==> config.mk <==
export PLATFORM = asap7
export DESIGN_NAME = fib_term_buffer
export DESIGN_NICKNAME = d
export VERILOG_FILES = /design/src/rtl/fib_pkg.sv /design/src/rtl/fib_fwft_fifo.sv /design/src/rtl/fib_term_buffer.sv
export SDC_FILE = /design/constraint.sdc
export NUM_CORES = 1
export LEC_CHECK = 0
export BUFFER_PORTS_ARGS = -buffer_cell BUFx2_ASAP7_75t_R
export CORE_AREA = 1 1 23.4 28
export CORNER = TC
export DETAILED_ROUTE_END_ITERATION = 12
export DIE_AREA = 0 0 24.4 29
export HOLD_SLACK_MARGIN = 12.0
export PLACE_DENSITY = 0.83
export SLEW_MARGIN = 0
export SYNTH_ARGS = -nofsm -noshare
export SYNTH_HDL_FRONTEND = slang
export SYNTH_SLANG_ARGS = --single-unit
==> constraint.sdc <==
# times in ps, capacitances in fF
create_clock -name clk -period 2680 [get_ports clk]
set_clock_uncertainty 20 [all_clocks]
set_input_delay 268 -clock clk [delete_from_list [all_inputs] [get_ports clk]]
set_output_delay 268 -clock clk [all_outputs]
set_load 2 [all_outputs]
==> src/rtl/fib_pkg.sv <==
// Shared definitions for the Fibonacci term path: term width, saturation
// value and the default {term, idx} entry layout used by consumers.
package fib_pkg;
  localparam int          FIB_W       = 32;
  localparam logic [31:0] FIB_SAT_VAL = 32'hFFFF_FFFF;
  localparam int          FIB_IDX_W   = 16;

  typedef struct packed {
    logic [FIB_W-1:0]     term;
    logic [FIB_IDX_W-1:0] idx;
  } fib_entry_t;
endpackage

==> src/rtl/fib_fwft_fifo.sv <==
// First-word-fall-through circular FIFO. rdata shows the head entry
// combinationally and reads as zero while empty. A push into a full FIFO is
// accepted only when a pop happens in the same cycle.
module fib_fwft_fifo #(
  parameter int DEPTH = 8,
  parameter int WIDTH = 48
) (
  input  logic             clk,
  input  logic             rst,
  input  logic             clr,
  input  logic             push,
  input  logic             pop,
  input  logic [WIDTH-1:0] wdata,
  output logic [WIDTH-1:0] rdata,
  output logic             empty,
  output logic             full
);
  localparam int AW = (DEPTH > 1) ? $clog2(DEPTH) : 1;
  localparam int CW = AW + 1;

  logic [AW-1:0]    wr_ptr_q, wr_ptr_d;
  logic [AW-1:0]    rd_ptr_q, rd_ptr_d;
  logic [CW-1:0]    count_q, count_d;
  logic [WIDTH-1:0] mem_q [DEPTH];
  logic             push_ok, pop_ok;

  // Status flags, accepted operations and next pointer/count values.
  always_comb begin
    empty    = (count_q == '0);
    full     = (count_q == CW'(DEPTH));
    pop_ok   = pop && !empty;
    push_ok  = push && (!full || pop_ok);
    wr_ptr_d = wr_ptr_q;
    rd_ptr_d = rd_ptr_q;
    count_d  = count_q;
    if (push_ok) wr_ptr_d = wr_ptr_q + AW'(1);
    if (pop_ok)  rd_ptr_d = rd_ptr_q + AW'(1);
    case ({push_ok, pop_ok})
      2'b10:   count_d = count_q + CW'(1);
      2'b01:   count_d = count_q - CW'(1);
      default: count_d = count_q;
    endcase
    if (clr) begin
      wr_ptr_d = '0;
      rd_ptr_d = '0;
      count_d  = '0;
    end
  end

  // Pointer and occupancy registers.
  always_ff @(posedge clk or posedge rst) begin
    if (rst) begin
      wr_ptr_q <= '0;
      rd_ptr_q <= '0;
      count_q  <= '0;
    end else begin
      wr_ptr_q <= wr_ptr_d;
      rd_ptr_q <= rd_ptr_d;
      count_q  <= count_d;
    end
  end

  // Storage array; cleared on reset so no stale entry is ever visible.
  always_ff @(posedge clk or posedge rst) begin
    if (rst) begin
      for (int i = 0; i < DEPTH; i++) mem_q[i] <= '0;
    end else if (push_ok && !clr) begin
      mem_q[wr_ptr_q] <= wdata;
    end
  end

  // Head entry falls through; zero while empty.
  always_comb begin
    rdata = empty ? '0 : mem_q[rd_ptr_q];
  end
endmodule

==> src/rtl/fib_term_buffer.sv <==
// Buffers terms from the 32-bit Fibonacci generator into a FWFT FIFO and
// streams them out tagged with their sequence index. Tracks 32-bit wrap of
// the sequence (sticky overflow) and a saturating count of dropped terms.
// Build option FIB_TERM_BUFFER_SAT_EN: once overflow is set, or is being set
// by the current capture, stored terms are replaced by FIB_SAT_VAL.
module fib_term_buffer
  import fib_pkg::*;
#(
  parameter int DEPTH  = 8,
  parameter int IDX_W  = 16,
  parameter int DROP_W = 8
) (
  input  logic              clk,
  input  logic              rst,
  input  logic              clr,
  input  logic              term_en,
  input  logic [FIB_W-1:0]  fib_in,
  input  logic              out_ready,
  output logic              out_valid,
  output logic [FIB_W-1:0]  out_data,
  output logic [IDX_W-1:0]  out_index,
  output logic              full,
  output logic              overflow,
  output logic [DROP_W-1:0] drop_count
);
  localparam int EW = FIB_W + IDX_W;

  logic              cap_pend_q, cap_pend_d;
  logic [IDX_W-1:0]  next_idx_q, next_idx_d;
  logic [FIB_W-1:0]  prev_term_q, prev_term_d;
  logic              overflow_q, overflow_d;
  logic [DROP_W-1:0] drop_q, drop_d;

  logic              push, pop, ovf_hit;
  logic [FIB_W-1:0]  store_term;
  logic              fifo_empty, fifo_full;
  logic [EW-1:0]     fifo_rdata;

  // Capture, index, wrap detection and drop accounting; clr wins over all.
  always_comb begin
    push    = cap_pend_q;
    pop     = !fifo_empty && out_ready;
    ovf_hit = cap_pend_q && (next_idx_q >= IDX_W'(2)) && (fib_in < prev_term_q);
`ifdef FIB_TERM_BUFFER_SAT_EN
    store_term = (overflow_q || ovf_hit) ? FIB_SAT_VAL : fib_in;
`else
    store_term = fib_in;
`endif
    cap_pend_d  = term_en;
    next_idx_d  = next_idx_q;
    prev_term_d = prev_term_q;
    overflow_d  = overflow_q || ovf_hit;
    drop_d      = drop_q;
    if (push) begin
      next_idx_d  = next_idx_q + IDX_W'(1);
      prev_term_d = fib_in;
      if (fifo_full && !pop && (drop_q != {DROP_W{1'b1}}))
        drop_d = drop_q + DROP_W'(1);
    end
    if (clr) begin
      cap_pend_d  = 1'b0;
      next_idx_d  = '0;
      prev_term_d = '0;
      overflow_d  = 1'b0;
      drop_d      = '0;
    end
  end

  // Control state registers.
  always_ff @(posedge clk or posedge rst) begin
    if (rst) begin
      cap_pend_q  <= 1'b0;
      next_idx_q  <= '0;
      prev_term_q <= '0;
      overflow_q  <= 1'b0;
      drop_q      <= '0;
    end else begin
      cap_pend_q  <= cap_pend_d;
      next_idx_q  <= next_idx_d;
      prev_term_q <= prev_term_d;
      overflow_q  <= overflow_d;
      drop_q      <= drop_d;
    end
  end

  fib_fwft_fifo #(
    .DEPTH (DEPTH),
    .WIDTH (EW)
  ) u_fifo (
    .clk   (clk),
    .rst   (rst),
    .clr   (clr),
    .push  (push),
    .pop   (pop),
    .wdata ({store_term, next_idx_q}),
    .rdata (fifo_rdata),
    .empty (fifo_empty),
    .full  (fifo_full)
  );

  // Output stream and status.
  always_comb begin
    out_valid  = !fifo_empty;
    out_data   = fifo_rdata[EW-1:IDX_W];
    out_index  = fifo_rdata[IDX_W-1:0];
    full       = fifo_full;
    overflow   = overflow_q;
    drop_count = drop_q;
  end
endmodule

==> results.cfg, run 1 <==
[status]
status = finished, violations left
violations = slew limit

[clocking]
cts_buffers = 24
clock-root-buffer = BUFx8
cts_resized = 0
cts_buffer_depth = 3
clock-sinks = 452
cts_hold_buf = 0
ctsHtreeMaxLevel = 1
clkTransAtPathRegs_ps = 18
cts_setup_buffers = 0
clk_latency_ps = 98
cts_tree = done

[synthesis]
yosysMostFrequentCell = DFFASRHQNx1
avgSynthCellArea_um2 = 0.1442
ys_ff_latch = 452
synth_area_um2 = 356.3
yosys-top-cells-count = DFFASRHQNx1, NAND2x1, OA21x2
synth_cells = 2471
yosysUniqueCellTypes = 36
synthArstFlopShare = 1.000
synth_top_cell_area_share = 0.4809
synth_top_flop_cell = DFFASRHQNx1
yosys_warnings = 1
synth_area_leaders = DFFASRHQNx1, NAND2x1, OA21x2, OA211x2, OR3x1
ys_seq_area_frac = 0.4809
synth_largest_area_cell = DFFASRHQNx1

[sta]
tns_ps = 0
hold_viol_final = 0
tightest_slew_ps = 437.5
rsz0062_at_grt = false
fin_crit_sh = 0.3778
final_max_slew_viol_count = 102
fin_crit_ps = 1012
setup_viol = 0
slew_headroom = -0.3671
fmax_ghz = 0.9878

[drt]
via_count = 24520
via_per_inst = 8.023
drc = 0
dr.pass1.iters = 6
drt_wl_total_um = 7778
postRouteAntennaNets = 0
wl_per_cell_um = 2.545
drtIter0Drc = 836

[place]
io_buffer_count = 95
gp_congestion = 0.5634
placed_cells = 3011
hpwl_um = 4489

[die]
initial_core_util = 0.5963
die_w_um = 24.40
die_h_um = 29
num_rows = 99
boundaryPins = 96
core_area_um2 = 597.6
dieArea_um2 = 707.6

[setup_path]
r2r_cells = 7
slowest_stage = BUFx3
crit_type = reg -> out
cp_top_family = buffers and inverters
cp.required_ps = 2392
r2r-end = u_fifo.mem_q[358]
crit_fanout = 119
setup.worst_path.end_class = output port
max_stage_delay_ps = 109
r2r_slack_ps = 2087
crit_path_start_kind = register
reg2reg_from = u_fifo.count_q[0]
cp.buffers_inverters = 5
cp_cell_sequence = BUFx10, BUFx24, BUFx3, BUFx6f, NAND2x1, OA211x2, OR3x1, AND3x1, BUFx2
worst_ep_arrival_time_ps = 724

[grt]
grt_pass1_wl_um = 12020
gr-total-overflow = 0
grtUsageTotal = 0.1313
first_global_vias = 22390
grt_max_degree = 206

[power_and_ir_drop]
leakagePower_nw = 275.3
ir_worst_vdd_uv = 900.1
powerDensity_mw_per_mm2 = 1603

[job]
cap_violations = 0

[finish]
drive_gt1_frac = 0.3282
diodes = 0
nets = 2880
final_cells = 3056
syn_to_final_growth_pct = 7.435

[hold_path]
min_to = u_fifo.mem_q[255]
hold_path.class = reg -> reg
hold-path-cell-count = 1
hold_start = u_fifo.mem_q[255]
==> power by group <==
group / total (mW) / switching [mW] / internal [mW]
registers: 0.227 / 0.0208 / 0.206
clock network: 0.138 / 0.0713 / 0.0669
logic: 0.249 / 0.123 / 0.125
==> logic make-up after synthesis <==
logic type / share of synthesized area
adders and majority gates: 0.002619
AOI/OAI and AO/OA: 0.2047
DFF: 0.4809
xor gates and xnor gates: 0.01665
buffers and inverters: 0.08040
and+or+nand+nor: 0.2147
other: 0.0001227
==> layout make-up <==
class | instances | area, µm²
Timing Repair Buffer | 125 | 10.66
Clock inverter | 13 | 1.137
Multi-Input combinational cell | 1569 | 156.3
Inverter | 217 | 9.594
Tap cell | 198 | 5.774
Clock buffer | 30 | 8.252
Tie cell | 452 | 19.77
Fill cell | 2882 | 214.7
Sequential cell | 452 | 171.3
==> through the flow <==
| stage | cell area [µm²] | worst slack [ps] | power [mW] | utilization | hold WS, ps |
|---|---|---|---|---|---|
| 2_1_floorplan | 376.1 | 1131 | 0.4340 | - | 36.76 |
| 5_1_grt | 382.8 | 1696 | 0.6300 | 0.6406 | 39.14 |
| 3_5_place_dp | 372.6 | 1844 | 0.4740 | 0.6235 | 38.76 |
| 4_1_cts | 382.0 | 1737 | 0.6094 | 0.6392 | 38.21 |
| 3_3_place_gp | 372.6 | 1849 | 0.4705 | 0.6235 | 38.25 |
| 6_report | 382.8 | 1668 | 0.6136 | 0.6406 | 37.94 |
==> registers in the layout, indices dropped and copies added (netlist names) <==
signal	cells
drop_count	8
prev_term_q	32
u_fifo.rd_ptr_q	3
u_fifo.wr_ptr_q	3
u_fifo.mem_q	384
next_idx_q	16
cap_pend_q	1
u_fifo.count_q	4
overflow	1
==> worst max-delay path by stage <==
stage / startpoint / endpoint / cells after the start
2_1_floorplan: rst / cap_pend_q / 1
3_3_place_gp: u_fifo.rd_ptr_q[0] / out_data[5] / 8
3_5_place_dp: u_fifo.rd_ptr_q[0] / out_data[10] / 8
4_1_cts: u_fifo.rd_ptr_q[0] / out_data[10] / 8
5_1_grt: u_fifo.rd_ptr_q[0] / out_data[8] / 9
6_report: u_fifo.rd_ptr_q[0] / out_data[8] / 9
==> worst register-to-register path: stages (launching register included) <==
cell and delay (ps):
DFFASRHQNx1 83, AND3x2 46, AO31x2 40, OR3x1 27, BUFx3 59, OR2x2 109, BUFx3 113, OA21x2 72
==> placed cells by master, fill, tap and decap left out, types with 28 or more instances in the layout <==
cell type,synthesis,layout
BUFx2,190,97
AND3x1,67,67
AOI21x1,69,69
XOR2x2,28,28
AND2x2,86,86
OR3x1,180,180
OR2x2,74,74
DFFASRHQNx1,452,452
TIEHIx1,1,452
INVx1,217,212
OA21x2,323,323
NAND2x1,422,422
OA211x2,235,235
==> routing by layer <==
| metal | track usage | up-vias | routed length, µm |
|---|---|---|---|
| M3 | 0.2948 | 2003 | 4154 |
| M4 | 0.02401 | 116 | 1096 |
| M7 | 0 | - | 0 |
| M6 | 0 | 0 | 0 |
| M5 | 0.01733 | 2 | 138 |
| M2 | 0.3029 | 13900 | 2388 |
| M1 | - | 8495 | - |
Power figures use the tool's default switching activity.
==> run 2, diff against run 1 <==
==> constraint.sdc (replaced) <==
# times in ps, capacitances in fF
create_clock -name clk -period 960 [get_ports clk]
set_clock_uncertainty 20 [all_clocks]
set_input_delay 96 -clock clk [delete_from_list [all_inputs] [get_ports clk]]
set_output_delay 96 -clock clk [all_outputs]
set_load 2 [all_outputs]
==> results.cfg, run 2 (synthesized netlist as in run 1, its figures left out) <==
[drt]
via_count = 24410
postRouteAntennaNets = 0
via_per_inst = 7.983
wl_per_cell_um = 2.488
drtIter0Drc = 756
drt_wl_total_um = 7609
drc = 0
dr.pass1.iters = 4

[setup_path]
cp_top_family = buffers and inverters
slowest_stage = DFFASRHQNx1
crit_type = reg -> out
setup.worst_path.end_class = output port
crit_fanout = 93
crit_path_start_kind = register
worst_ep_arrival_time_ps = 514
cp.buffers_inverters = 3
cp.required_ps = 844
cp_cell_sequence = BUFx10, BUFx24, OA211x2, OR3x1, AND3x1, BUFx2
max_stage_delay_ps = 85

[sta]
final_max_slew_viol_count = 41
fmax_ghz = 1.588
fin_crit_sh = 0.6558
tightest_slew_ps = 352.3
hold_viol_final = 0
rsz0062_at_grt = false
worst_slack_ps = 330.4
slew_headroom = -0.1008
fin_crit_ps = 629.6
tns_ps = 0
setup_viol = 0

[clocking]
cts_setup_buffers = 0
clock-sinks = 452
clkTransAtPathRegs_ps = 17
clock-root-buffer = BUFx8
cts_resized = 0
clk_latency_ps = 98
ctsHtreeMaxLevel = 1
cts_buffer_depth = 3
cts_buffers = 24
cts_tree = done

[grt]
grtUsageTotal = 0.1282
first_global_vias = 21880
grt_max_degree = 165
gr-total-overflow = 0
grt_pass1_wl_um = 11810

[die]
num_rows = 99
core_area_um2 = 597.6
die_w_um = 24.40
die_h_um = 29
dieArea_um2 = 707.6
initial_core_util = 0.5963
boundaryPins = 96

[power_and_ir_drop]
ir_worst_vdd_uv = 2076
leakagePower_nw = 276.6
power.total_mw = 1.719
powerDensity_mw_per_mm2 = 4476

[status]
status = finished, violations left
violations = slew limit

[finish]
diodes = 0
top_regs = u_fifo.mem_q (384), prev_term_q (32), next_idx_q (16)
nets = 2881
final_cells = 3058
nFillCells = 3036
drive_gt1_frac = 0.3287
regArea_um2 = 171.3
largest_reg_flops = 384
multiInputGateArea_um2 = 156.3
layout_common_cells = DFFASRHQNx1, TIEHIx1, NAND2x1, OA21x2, OA211x2
regMostFlops = u_fifo.mem_q
syn_to_final_growth_pct = 7.786

[place]
dp_slack_ps = 416.9
io_buffer_count = 95
placed_cells = 3007
hpwl_um = 4517
gp_congestion = 0.5595

[job]
cap_violations = 0

[hold_path]
hold_path.class = in -> async
## run 2: changes by cell type in the layout (fill, tap and decap cells not counted), sizes merged
cell	delta
BUF	+9
CKINVDC	+1
INV	-8
## run 2: per-layer routing
metal	vias up	track usage	routed length, µm
M7	-	0.0002373	1
M6	2	0.0002644	1
M5	2	0.01348	114
M4	115	0.01783	1036
M3	2030	0.2859	4074
M2	13770	0.3067	2381
M1	8498	-	-
## run 2: final cells by class
class                           count  area share
Sequential cell                   452      0.4461
Multi-Input combinational cell   1569      0.4069
Tie cell                          452     0.05147
Timing Repair Buffer              126     0.02934
Inverter                          217     0.02513
Clock buffer                       38     0.02403
Tap cell                          198     0.01503
Clock inverter                      6    0.001936
## run 2: power breakdown
| part | internal [mW] | switching (mW) |
|---|---|---|
| Clock | 0.201 | 0.192 |
| Sequential | 0.575 | 0.0577 |
| Combinational | 0.348 | 0.345 |
| Total | 1.12 | 0.595 |
## run 2: worst register-to-register path: cells and delay by family, from the launching register on
kind,cells,stage delay (ps)
compound gates,2,96
buf+inv,3,179
flops,1,59
simple gates,3,160
## run 2: final timing paths
check / to / cells after the start / slack [ps] / start
worst min-delay path: u_fifo.mem_q[120] / 3 / 10 / rst
min in group clk: u_fifo.mem_q[93] / 2 / 16 / fib_in[29]
max in group asynchronous: u_fifo.mem_q[259] / 6 / 575 / rst
worst max-delay path: out_data[8] / 6 / 330 / u_fifo.rd_ptr_q[0]
worst max register to register: u_fifo.mem_q[205] / 8 / 423 / cap_pend_q
worst min register to register: u_fifo.mem_q[337] / 1 / 38 / u_fifo.mem_q[337]
## run 2: per-stage QoR
stage | utilization | hold slack (ps) | area (µm²)
floorplan | - | 36.76 | 376.1
global placement | 0.6234 | 38.09 | 372.5
detailed placement | 0.6234 | 38.67 | 372.5
CTS | 0.6404 | 12.31 | 382.7
global route | 0.6427 | 12.53 | 384.1
finish | 0.6427 | 10.36 | 384.1
## run 2: what timing repair did
action / 4_1_cts / 5_1_grt
endpoints found under the hold margin: 21 / 4
setup endpoints to repair: 0 / 0
hold buffers: 3 / 1
